File: config.mk
export PLATFORM = asap7
export DESIGN_NAME = rrat
export DESIGN_NICKNAME = d
export VERILOG_FILES = /design/src/rtl/rrat.sv
export SDC_FILE = /design/constraint.sdc
export NUM_CORES = 1
export LEC_CHECK = 0
export BUFFER_PORTS_ARGS = -buffer_cell BUFx4_ASAP7_75t_R
export CAP_MARGIN = 5
export CORE_MARGIN = 1
export CORE_UTILIZATION = 62
export CORNER = BC
export CTS_CLUSTER_SIZE = 20
export DETAILED_ROUTE_END_ITERATION = 10
export GPL_TIMING_DRIVEN = 1
export PLACE_DENSITY = 0.95
export SLEW_MARGIN = 20
export SYNTH_ARGS = -nofsm -noshare
export SYNTH_HDL_FRONTEND = slang
export SYNTH_SLANG_ARGS = --single-unit
File: constraint.sdc
# times in ps, capacitances in fF
create_clock -name i_clk -period 1400 [get_ports i_clk]
set_input_delay 0 -clock i_clk [delete_from_list [all_inputs] [get_ports i_clk]]
set_output_delay 0 -clock i_clk [all_outputs]
set_load 2 [all_outputs]
File: src/rtl/rrat.sv
// Retirement register alias table: committed arch->phys map with a one-entry free-list output.
// Optional consistency checker enabled by defining RRAT_CHECK_EN.
module rrat #(
  parameter int unsigned ARCH_REGS = 32,
  parameter int unsigned PHYS_W    = 6
) (
  input  logic                          i_clk,
  input  logic                          i_rst,
  input  logic                          i_commit_valid,
  output logic                          o_commit_ready,
  input  logic                          i_commit_regf_we,
  input  logic [$clog2(ARCH_REGS)-1:0]  i_commit_rd_arch,
  input  logic [PHYS_W-1:0]             i_commit_rd_phys,
  input  logic                          i_flush,
  output logic                          o_free_enqueue,
  output logic [PHYS_W-1:0]             o_free_wdata,
  input  logic                          i_free_full,
  output logic [ARCH_REGS*PHYS_W-1:0]   o_rrat_map,
  output logic                          o_rrat_error
);

  logic [PHYS_W-1:0] r_table [ARCH_REGS];
  logic              r_free_enqueue;
  logic [PHYS_W-1:0] r_free_wdata;

  logic              w_taken;
  logic              w_accept;
  logic              w_remap;
  logic [PHYS_W-1:0] w_old;

  assign w_taken        = r_free_enqueue && !i_free_full;
  assign o_commit_ready = !(r_free_enqueue && i_free_full);
  assign w_accept       = i_commit_valid && o_commit_ready && !i_flush;
  assign w_remap        = w_accept && i_commit_regf_we && (i_commit_rd_arch != '0);
  assign w_old          = r_table[i_commit_rd_arch];

  always_ff @(posedge i_clk or posedge i_rst) begin
    if (i_rst) begin
      for (int i = 0; i < int'(ARCH_REGS); i++) begin
        r_table[i] <= PHYS_W'(i);
      end
    end else if (w_remap) begin
      r_table[i_commit_rd_arch] <= i_commit_rd_phys;
    end
  end

  // A remap reloads the output slot; it is only reachable when the slot is empty or being taken.
  always_ff @(posedge i_clk or posedge i_rst) begin
    if (i_rst) begin
      r_free_enqueue <= 1'b0;
      r_free_wdata   <= '0;
    end else if (w_remap) begin
      r_free_enqueue <= 1'b1;
      r_free_wdata   <= w_old;
    end else if (w_taken) begin
      r_free_enqueue <= 1'b0;
    end
  end

  assign o_free_enqueue = r_free_enqueue;
  assign o_free_wdata   = r_free_wdata;

  always_comb begin
    o_rrat_map = '0;
    for (int i = 0; i < int'(ARCH_REGS); i++) begin
      o_rrat_map[i*PHYS_W +: PHYS_W] = r_table[i];
    end
  end

`ifdef RRAT_CHECK_EN
  localparam int unsigned NumPhys = 2 ** PHYS_W;

  logic [NumPhys-1:0] r_mapped;
  logic               r_error;
  logic               w_conflict;

  assign w_conflict = r_mapped[i_commit_rd_phys] && (i_commit_rd_phys != w_old);

  // Clear-then-set ordering keeps the bit set when a commit remaps to the same phys.
  always_ff @(posedge i_clk or posedge i_rst) begin
    if (i_rst) begin
      for (int i = 0; i < int'(NumPhys); i++) begin
        r_mapped[i] <= (i < int'(ARCH_REGS));
      end
      r_error <= 1'b0;
    end else if (w_remap) begin
      r_mapped[w_old]            <= 1'b0;
      r_mapped[i_commit_rd_phys] <= 1'b1;
      if (w_conflict) begin
        r_error <= 1'b1;
      end
    end
  end

  always_ff @(posedge i_clk) begin
    if (!i_rst && w_remap) begin
      assert (!w_conflict) else $error("rrat: phys %0d already mapped", i_commit_rd_phys);
    end
  end

  assign o_rrat_error = r_error;
`else
  assign o_rrat_error = 1'b0;
`endif

endmodule

==> metrics.md, run 1 <==
| Metric | Value |
|---|---|
| Post-synth top area share | 46.6% |
| Setup crit end kind | flip-flop |
| Synth-to-layout area growth | 21.0% |
| Slew @ Worst Pin | 249 ps |
| GR Overflow Total | 0 |
| Slew Viols, Final | 0 |
| Fill cells | 1122 |
| Critical Path Start | i_commit_rd_arch[0] |
| Clock-pin slew on the worst setup and hold paths | 14 ps |
| Core Rows | 58 |
| Antenna diode count | 0 |
| CTS buffer count | 17 |
| IO buf count | 210 |
| P_leak | around 0.11 µW |
| Final period util | between 20 and 25% |
| Post-DR vias/cell | 7.54 |
| Status | finished, final reports clean |
| Post-route ant nets | 0 |
| Post-CTS setup buffer count | 0 |
| Routed WL | 4.04 mm |
| Vias in the first global route | 11.1k |
| Final min period | 345 ps |
| Avg WL per Cell | 2.42 µm |
| Layout cell share with drive strength beyond 1 | 36.1% |
| Clock Tree Buf Depth | 2 |
| Top FF cell, synth | DFFASRHQNx1 |
| Clk pwr share | 29.8% |
| Final TNS setup | 0 ps |
| Pre-CTS WS | 1024 ps |
| Nets | ~1.6k |
| Flop pwr share | 37.9% |
| Hold Fails Final Rpt | 0 |
| Setup CP Type | input pin to flip-flop |
| Mapped Cells | 1191 |
| Unrepaired setup endpoints after global routing | false |
| Distinct cells, synth | 29 |
| Hold Path Class | input pin to async pin |
| Asr flop ratio synth | 100% |
| Reg-to-reg critical path startpoint | o_free_enqueue$_DFFE_PP0P_ |
| Multi-input logic area | 67.3 µm² |
| Syn_area_per_cell | 0.132 µm² |
| Synth area leaders | DFFASRHQNx1 (47%), OA21x2 (13%), NAND2x1 (9.4%), AO21x1 (9.2%), INVx1 (5.6%) |
| Maximum VDD drop | 0.00113 V |
| Die area | 321 µm² |
| H-tree depth | 4 |
| Die Ht | 17.9 µm |
| Clk root buf | BUFx4 |
| CTS tree | built |
| R2R depth | 5 |
| Hpwl dp | 2.84 mm |
| Register area share after synthesis | around 47% |
| GPL Wtd Cong | between 0.5 and 0.6 |
| Tot GR Track Use | 15.0% |
| Worst Path Arrival | between 300 and 400 ps |
| DR vias | 12.6k |
| Largest net degree at the start of global routing | 118 |
| Flops & latches, synth | 193 |
| Fmax | 2.90 GHz |
| Reg-to-reg endpoint | o_rrat_map[44]$_DFFE_PP1P_ |
| Setup violations, final | 0 |
| Required time of the critical path | 1444 ps |
| Drt drc | 0 |
| DRT iter0 DRCs | 331 |
| P per Cell Area | 2950 nW/µm² |
| Flop2flop setup slack | 1056 ps |
| Comb pwr share | 32.3% |
| Clk Latency, worst-skew pair | about 64 ps |
| Layout Skew | 5.10 ps |
| Initial Utilization | 63.2% |
| Commonest cells after routing, fill and taps aside | BUFx4 (211), OA21x2 (206), INVx1 (199) |
| Setup crit end | o_rrat_map[44]$_DFFE_PP1P_ |
| Final worst slack | roughly 1100 ps |
| Max-cap violations | 0 |
| First-pass GRT wire length | 6.08 mm |
| Synth Warn # | 1 |
| CTS sink count | 193 |
| Mapped cell area | ~160 µm² |
| Max-slew headroom | 22.2% |
| Sw Share | 31.6% |
| Drt pass-1 iters | 4 |
| Core footprint | 249 µm² |
| Switching power | 177 µW |
| Critical Path Fanout Max | 115 |
| I/O pins | 218 |
| Post-synthesis cell type with the largest combined area | DFFASRHQNx1 |
| Crit path launch type | input pin |
| Most common cell after layout, fill and taps aside | BUFx4 |
| Chip Width | 17.9 µm |
| Pint | 383 µW |
| Register Area | around 73 µm² |
[timing repair]
item,CTS,global route
hold buffers,20,0
gates resized for setup,0,0
endpoints found under the setup margin,0,0
endpoints found under the hold margin,211,0
[flip-flops by register name (all words and copies together) (netlist names)]
name and flops:
o_free_wdata 6, o_free_enqueue 1, o_rrat_map 186
[cell type report]
class	instances	area share, %
flip-flops and latches	193	38.5
well taps	116	1.78
tie cells	200	4.60
multi-input cells	696	35.4
clock inverters	6	0.291
repair buffers	234	12.4
inverters	202	4.68
clock buffers	24	2.37
[synth_stat cells, types with 7 or more instances]
cell	number
AND2x2	12
BUFx2	81
AO21x1	165
OR3x1	10
DFFASRHQNx1	193
NAND2x1	169
NOR2x1	20
OA21x2	206
INVx1	200
BUFx3	12
OA211x2	65
AND3x1	8
OR5x1	7
[power by group through the flow]
| stage | clock (µW) | combinational (µW) | sequential, µW |
|---|---|---|---|
| after CTS | 166 | 180 | 212 |
| after floorplan | 0 | 121 | 217 |
| after detailed placement | 0 | 177 | 216 |
| final | 167 | 181 | 212 |
| after global routing | 173 | 187 | 213 |
| after global placement | 0 | 176 | 215 |
[metal layers]
metal  track usage (%)  vias up  routed length [µm]
M1                   -     4387                   -
M2                33.1     6605                1080
M3                32.3     1443                2100
M4                3.70      172                 702
M5                3.98        0                 154
M6                   0        0                   0
M7                   0        -                   0
[stage by stage]
stage | cell area (µm²) | instances | util, % | power [µW] | hold slack, ps
after floorplan | 166 | 1389 | - | 338 | 4.88
after global placement | 183 | 1620 | 73.7 | 391 | 16.3
after detailed placement | 183 | 1620 | 73.7 | 393 | 16.4
after CTS | 190 | 1670 | 76.3 | 558 | 1.21
after global routing | 190 | 1671 | 76.5 | 573 | 3.01
final | 190 | 1671 | 76.5 | 560 | 1.18
[kinds of logic (layout without fill, tap and decap cells)]
family / Yosys count / in the layout / synth area share (%)
other: 2 / 200 / 0.0557
flip-flops: 193 / 193 / 46.6
buffers and inverters: 300 / 466 / 10.5
AO/OA/AOI/OAI: 449 / 449 / 28.5
AND/OR/NAND/NOR: 247 / 247 / 14.3
[critical path, stage by stage]
cell,delay [ps]
BUFx4,55
BUFx3,67
AND3x1,105
NAND2x1,56
OA21x2,26
[worst min-delay path by stage]
stage                        startpoint                           to  slack [ps]  depth (start not counted)
finish                            i_rst  o_rrat_map[180]$_DFFE_PP0P_           1                          6
global route        i_commit_rd_arch[2]  o_rrat_map[149]$_DFFE_PP0P_           3                          5
CTS                 i_commit_rd_arch[2]  o_rrat_map[148]$_DFFE_PP1P_           1                          5
detailed placement                i_rst   o_rrat_map[40]$_DFFE_PP0P_          16                          2
global placement                  i_rst   o_rrat_map[36]$_DFFE_PP0P_          16                          2
floorplan           i_commit_rd_phys[5]  o_rrat_map[173]$_DFFE_PP0P_           5                          1
Note: power is estimated with default switching activity, not from simulation.
==> run 2: changes to the inputs <==
--- a/config.mk
+++ b/config.mk
@@ -8,12 +8,12 @@
 export BUFFER_PORTS_ARGS = -buffer_cell BUFx4_ASAP7_75t_R
 export CAP_MARGIN = 5
 export CORE_MARGIN = 1
-export CORE_UTILIZATION = 62
+export CORE_UTILIZATION = 52
 export CORNER = BC
 export CTS_CLUSTER_SIZE = 20
 export DETAILED_ROUTE_END_ITERATION = 10
 export GPL_TIMING_DRIVEN = 1
-export PLACE_DENSITY = 0.95
+export PLACE_DENSITY = 0.9
 export SLEW_MARGIN = 20
 export SYNTH_ARGS = -nofsm -noshare
 export SYNTH_HDL_FRONTEND = slang
==> constraint.sdc (replaced) <==
# times in ps, capacitances in fF
create_clock -name i_clk -period 317 [get_ports i_clk]
set_input_delay 0 -clock i_clk [delete_from_list [all_inputs] [get_ports i_clk]]
set_output_delay 0 -clock i_clk [all_outputs]
set_load 2 [all_outputs]
==> metrics.md, run 2 (synthesis results as in run 1) <==
| Metric | Value |
|---|---|
| Max-cap violations | 0 (unchanged) |
| Worst Hold Slack | -0.0620 ps (-1.24 ps) |
| DRT iter0 DRCs | 426 (+29%) |
| Slew @ Worst Pin | 148 ps (-101 ps) |
| Pint | 1660 µW (+330%) |
| Clock-pin slew on the worst setup and hold paths | 15 ps (+2 ps) |
| Flop pwr share | 37.3% (-0.6 points) |
| Core footprint | 300 µm² (+20%) |
| Cts repair resizes | 0 (unchanged) |
| Drt drc | 0 (unchanged) |
| Violated checks | negative hold slack |
| Clk Latency, worst-skew pair | 67 ps (+3 ps) |
| P per Cell Area | 13000 nW/µm² (+340%) |
| Drt pass-1 iters | 4 (unchanged) |
| Die Ht | 19.4 µm (+8.2%) |
| Final TNS setup | 0 ps (unchanged) |
| Routed WL | 4.17 mm (+3.3%) |
| Fmax | 3.96 GHz |
| Post-route ant nets | 0 (unchanged) |
| Largest register FFs | 186 (unchanged) |
| Vias in the first global route | 11.1k (+0.37%) |
| Avg WL per Cell | 2.45 µm (+1.5%) |
| Layout cell share with drive strength beyond 1 | 36.8% (+0.69 points) |
| Sw Share | 33.8% (+2.2 points) |
| CP peak stage delay | 43 ps (-61 ps) |
| GPL Wtd Cong | 0.614 (+4.9%) |
| Fin util | 64.6% (-12 points) |
| Top delay family on crit path | simple AND/OR/NAND/NOR gates |
| Clk pwr share | 30.8% (+1.0 points) |
| Critical Path Fanout Max | 42 (-63%) |
| Setup CP Type | flip-flop to flip-flop |
| Post-DR vias/cell | 7.45 (-1.3%) |
| Initial Utilization | 52.5% (-11 points) |
| Die area | 376 µm² (+17%) |
| Wl on M2 | 1.20 mm (+10%) |
| Setup crit end kind | flip-flop |
| Antenna diode count | 0 (unchanged) |
| CP max-delay cell | NAND2x1 |
| Hold Fails Final Rpt | 1 (+1) |
| Maximum VDD drop | 0.00438 V (+290%) |
| Routed wl M3 | 2.09 mm (-0.43%) |
| Crit path buffers/inverters | 2 (unchanged) |
| Core Rows | 64 (+10%) |
| DR top layer | M7 |
| Slew Viols, Final | 0 (unchanged) |
| Unrepaired setup endpoints after global routing | false |
| CTS sink count | 193 (unchanged) |
| Crit path launch type | flip-flop |
| Setup violations, final | 0 (unchanged) |
| DR vias | 12.7k (+0.46%) |
| Comb pwr share | 31.9% (-0.4 points) |
| First-pass GRT wire length | 6.27 mm (+3.2%) |
| Hold Path Class | input pin to async pin |
| Final Power | 2510 µW (+350%) |
| Most common cell after layout, fill and taps aside | BUFx4 |
| Synth-to-layout area growth | 23.2% |
| Max-slew headroom | 53.7% (+32 points) |
| Post-CTS setup buffer count | 0 (unchanged) |
| Required time of the critical path | 367 ps (-1077 ps) |
| CP Depth | 6 (+1) |
| Cts hold-fix bufs | 23 (+15%) |
| CTS tree | built |
| Status | finished with violations |
| Commonest cells after routing, fill and taps aside | BUFx4 (211), OA21x2 (206), INVx1 (199) |
| Layout Skew | 5.86 ps (+0.766 ps) |
| Chip Width | 19.4 µm (+8.2%) |
| Tot GR Track Use | 13.2% (-1.7 points) |
| CTS buffer count | 17 (unchanged) |
| Hpwl dp | 3.00 mm (+5.4%) |
| Worst Path Arrival | 303 ps (-86 ps) |
| R2R depth | 6 (+1) |
| CP cell instances | INVx2 > AOI211x1 > AND3x1 > BUFx3 > NAND2x1 > OA21x2 |
| IO buf count | 210 (unchanged) |
| Final min period | about 250 ps |
| I/O pins | 218 (unchanged) |
| Switching power | 847 µW (+380%) |
| Largest net degree at the start of global routing | 55 (-53%) |
| Clock Tree Buf Depth | 2 (unchanged) |
| Clk root buf | BUFx4 |
| Final period util | around four fifths |
| M4 wire len | 764 µm (+8.8%) |
| Nets | 1576 (+0.96%) |
| H-tree depth | 4 (unchanged) |
| P_leak | 0.113 µW (+1.1%) |
| GR Overflow Total | 0 (unchanged) |
-- run 2: power by group through the flow --
stage,combinational [µW],clock (µW),sequential (µW)
2_1_floorplan,535,0,950
6_report,800,773,934
5_1_grt,830,795,939
4_1_cts,799,769,934
3_3_place_gp,782,0,950
3_5_place_dp,789,0,952
-- run 2: final cells by class --
type                       count  area (µm²)
inverter                     202        8.91
timing repair buffer         249        24.7
multi-input combinational    696        67.3
tap                          128        3.73
clock inverter                13        3.19
fill                        1423         106
clock buffer                  19        3.78
sequential                   193        73.2
tie                          200        8.75
-- run 2: per-layer routing --
| metal | up-vias | track usage [%] |
|---|---|---|
| M7 | - | 0 |
| M6 | 2 | 0 |
| M5 | 4 | 2.70 |
| M4 | 171 | 4.82 |
| M3 | 1322 | 27.4 |
| M2 | 6746 | 29.9 |
| M1 | 4420 | - |
-- run 2: worst paths after layout --
| kind | to | slack (ps) | startpoint |
|---|---|---|---|
| min in group i_clk | o_free_enqueue$_DFFE_PP0P_ | 8 | i_free_full |
| max reg2reg | o_rrat_map[143]$_DFFE_PP0P_ | 64 | o_free_enqueue$_DFFE_PP0P_ |
| min reg2reg | o_rrat_map[61]$_DFFE_PP1P_ | 48 | o_rrat_map[61]$_DFFE_PP1P_ |
| max in group asynchronous | o_rrat_map[183]$_DFFE_PP1P_ | 228 | i_rst |
| min | o_rrat_map[123]$_DFFE_PP0P_ | -0.06 | i_rst |
| max | o_rrat_map[143]$_DFFE_PP0P_ | 64 | o_free_enqueue$_DFFE_PP0P_ |
-- run 2: worst register-to-register path, stage delays in order, from the launching register on --
cell and delay [ps]:
DFFASRHQNx1 43, INVx2 11, AOI211x1 35, AND3x1 25, BUFx3 32, NAND2x1 70
OA21x2 24
-- run 2: through the flow --
| stage | setup slack [ps] | hold WS (ps) | area [µm²] | std cells |
|---|---|---|---|---|
| global placement | 67.8 | 16.7 | 185 | 1645 |
| global route | 60.3 | 2.11 | 194 | 1700 |
| floorplan | 18.2 | 4.88 | 166 | 1389 |
| CTS | 75.5 | 3.47 | 194 | 1700 |
| finish | 64.2 | -0.0620 | 194 | 1700 |
| detailed placement | 64.3 | 17.6 | 185 | 1645 |
==> run 3: changes to the inputs <==
==> constraint.sdc (replaced) <==
# times in ps, capacitances in fF
create_clock -name i_clk -period 220 [get_ports i_clk]
set_input_delay 0 -clock i_clk [delete_from_list [all_inputs] [get_ports i_clk]]
set_output_delay 0 -clock i_clk [all_outputs]
set_load 2 [all_outputs]
==> metrics.md, run 3 (synthesis results as in run 1) <==
| Metric | Value |
|---|---|
| Status | finished, final reports clean |
| Most common cell after layout, fill and taps aside | BUFx4 |
| Required time of the critical path | 270 ps (-97 ps) |
| Initial Utilization | 52.5% (unchanged) |
| Switching power | 1250 µW (+47%) |
| Die area | 376 µm² (unchanged) |
| I/O pins | 218 (unchanged) |
| Fin util | 65.5% (+0.91 points) |
| HP Start | i_commit_valid |
| H-tree depth | 4 (unchanged) |
| CTS sink count | 193 (unchanged) |
| Flop pwr share | 37.3% (about the same) |
| Comb pwr share | 32.1% (+0.2 points) |
| Fill cells | 1395 (-2.0%) |
| Commonest cells after routing, fill and taps aside | BUFx4 (211), OA21x2 (206), INVx1 (199) |
| Final Power | 3610 µW (+44%) |
| Clk Latency, worst-skew pair | 68 ps (about the same) |
| P per Cell Area | 18400 nW/µm² (+42%) |
| Max-slew headroom | 63.0% (+9.3 points) |
| Reg-to-reg critical path startpoint | o_free_enqueue$_DFFE_PP0P_ |
| R2R depth | 7 (+1) |
| Final TNS setup | 0 ps (unchanged) |
| Setup violations, final | 0 (unchanged) |
| Pint | 2360 µW (+42%) |
| Hpwl dp | 3.03 mm (+1.3%) |
| Largest net degree at the start of global routing | 48 (-13%) |
| Hold Path Depth | 6 |
| GR Overflow Total | 0 (unchanged) |
| DR vias | 12.8k (+0.84%) |
| Clk pwr share | 30.5% (-0.3 points) |
| Worst Path Arrival | 266 ps (-37 ps) |
| Clk root buf | BUFx4 |
| Critical Path Fanout Max | 42 (unchanged) |
| Tot GR Track Use | 13.3% (+0.051 points) |
| Maximum VDD drop | 0.00664 V (+52%) |
| Hold Path Class | input pin to flip-flop |
| Post-DR vias/cell | 7.41 (-0.51%) |
| Slew Viols, Final | 0 (unchanged) |
| Worst Hold Slack | 1.60 ps (+1.66 ps) |
| P_leak | 0.115 µW (+2.0%) |
| Placed insts | 1665 (+1.2%) |
| Die Ht | 19.4 µm (unchanged) |
| Core footprint | 300 µm² (unchanged) |
| Max-cap violations | 0 (unchanged) |
| Drt drc | 0 (unchanged) |
| Avg WL per Cell | 2.45 µm (-0.18%) |
| Nets | 1599 (+1.5%) |
| Largest register FFs | 186 (unchanged) |
| Fmax | 4.63 GHz (+17%) |
| Synth-to-layout area growth | 24.9% |
| Drt pass-1 iters | 4 (unchanged) |
| Slew @ Worst Pin | 118 ps (-29.6 ps) |
| Clock Tree Buf Depth | 2 (unchanged) |
| Antenna diode count | 0 (unchanged) |
| Finished Layout Cells | 1723 (+1.4%) |
| Hold Fails Final Rpt | 0 (-1) |
| CTS tree | built |
| First-pass GRT wire length | 6.34 mm (+1.1%) |
| Sw Share | 34.6% (+0.80 points) |
| Routed WL | 4.22 mm (+1.2%) |
| Setup CP Type | flip-flop to flip-flop |
| Layout cell share with drive strength beyond 1 | 37.9% (+1.1 points) |
| Crit path launch type | flip-flop |
| Final min period | 216 ps (-37.0 ps) |
| Hold path endpoint | o_free_wdata[3]$_DFFE_PP0P_ |
| Vias in the first global route | 11.4k (+2.0%) |
| IO buf count | 210 (unchanged) |
| Final period util | 98.1% (+18 points) |
| Flop2flop setup slack | 4 ps (-60 ps) |
| Layout Skew | 5.56 ps (-0.299 ps) |
| Post-CTS setup buffer count | 0 (unchanged) |
| Chip Width | 19.4 µm (unchanged) |
| Reg-to-reg endpoint | o_rrat_map[189]$_DFFE_PP1P_ |
| DRT iter0 DRCs | 385 (-9.6%) |
| Unrepaired setup endpoints after global routing | false |
| Clock-pin slew on the worst setup and hold paths | 15 ps (about the same) |
| Post-route ant nets | 0 (unchanged) |
| Setup crit end kind | flip-flop |
| GPL Wtd Cong | 0.595 (-3.1%) |
| CTS buffer count | 17 (unchanged) |
| Core Rows | 64 (unchanged) |
-- run 3: changes by cell type in the layout (fill, tap and decap cells not counted), moves of 2 or more --
cell / previous run / this run
BUFx2: 23 / 26
OR4x2: 3 / 5
BUFx3: 12 / 28
CKINVDCx8: 1 / 3
BUFx6f: 4 / 8
OR4x1: 4 / 2
-- run 3: layout make-up --
| type | instances | area, µm² | area share (%) |
|---|---|---|---|
| flip-flops and latches | 193 | 73.2 | 37.3 |
| multi-input cells | 696 | 67.4 | 34.3 |
| tie cells | 200 | 8.75 | 4.46 |
| inverters | 202 | 8.91 | 4.54 |
| well taps | 128 | 3.73 | 1.90 |
| repair buffers | 272 | 26.9 | 13.7 |
| clock buffers | 17 | 3.37 | 1.72 |
| clock inverters | 15 | 4.08 | 2.08 |
-- run 3: worst max path at each step --
stage	start	to	slack, ps	depth (start not counted)
2_1_floorplan	o_free_enqueue$_DFFE_PP0P_	o_rrat_map[30]$_DFFE_PP1P_	10	7
3_3_place_gp	o_free_enqueue$_DFFE_PP0P_	o_rrat_map[50]$_DFFE_PP0P_	9	7
3_5_place_dp	o_free_enqueue$_DFFE_PP0P_	o_rrat_map[48]$_DFFE_PP0P_	6	7
4_1_cts	o_free_enqueue$_DFFE_PP0P_	o_rrat_map[98]$_DFFE_PP0P_	4	7
5_1_grt	o_free_enqueue$_DFFE_PP0P_	o_rrat_map[48]$_DFFE_PP0P_	0.4	7
6_report	o_free_enqueue$_DFFE_PP0P_	o_rrat_map[189]$_DFFE_PP1P_	4	7
-- run 3: layer usage --
layer,global-route usage [%],up-vias,wire (µm)
M1,-,4465,-
M2,30.5,6817,1250
M3,27.5,1337,2130
M4,4.34,152,726
M5,2.71,0,111
M6,0,0,0
M7,0,-,0
-- run 3: what timing repair did --
item / 4_1_cts / 5_1_grt
hold endpoints to repair: 338 / 0
cloned: 0 / 0
setup endpoints to repair: 1 / 9
hold buffers: 26 / 0
resized for setup: 1 / 2
-- run 3: stage by stage --
step	area, µm²	setup slack (ps)
2_1_floorplan	166	9.52
3_3_place_gp	187	9.40
3_5_place_dp	187	5.95
4_1_cts	196	4.21
5_1_grt	196	0.439
6_report	196	4.15
-- run 3: power by group through the flow --
stage | Clock [µW] | Sequential [µW] | Combinational, µW
6_report | 1100 | 1350 | 1160
5_1_grt | 1130 | 1360 | 1200
4_1_cts | 1100 | 1350 | 1160
3_5_place_dp | 0 | 1370 | 1140
3_3_place_gp | 0 | 1370 | 1130
2_1_floorplan | 0 | 1360 | 771
-- run 3: critical path, stage by stage (launching register included) --
cell	delay, ps
DFFASRHQNx1	43
INVx2	11
AOI211x1	16
BUFx6f	22
AND3x1	17
BUFx6f	24
NAND2x1	32
OA21x2	22
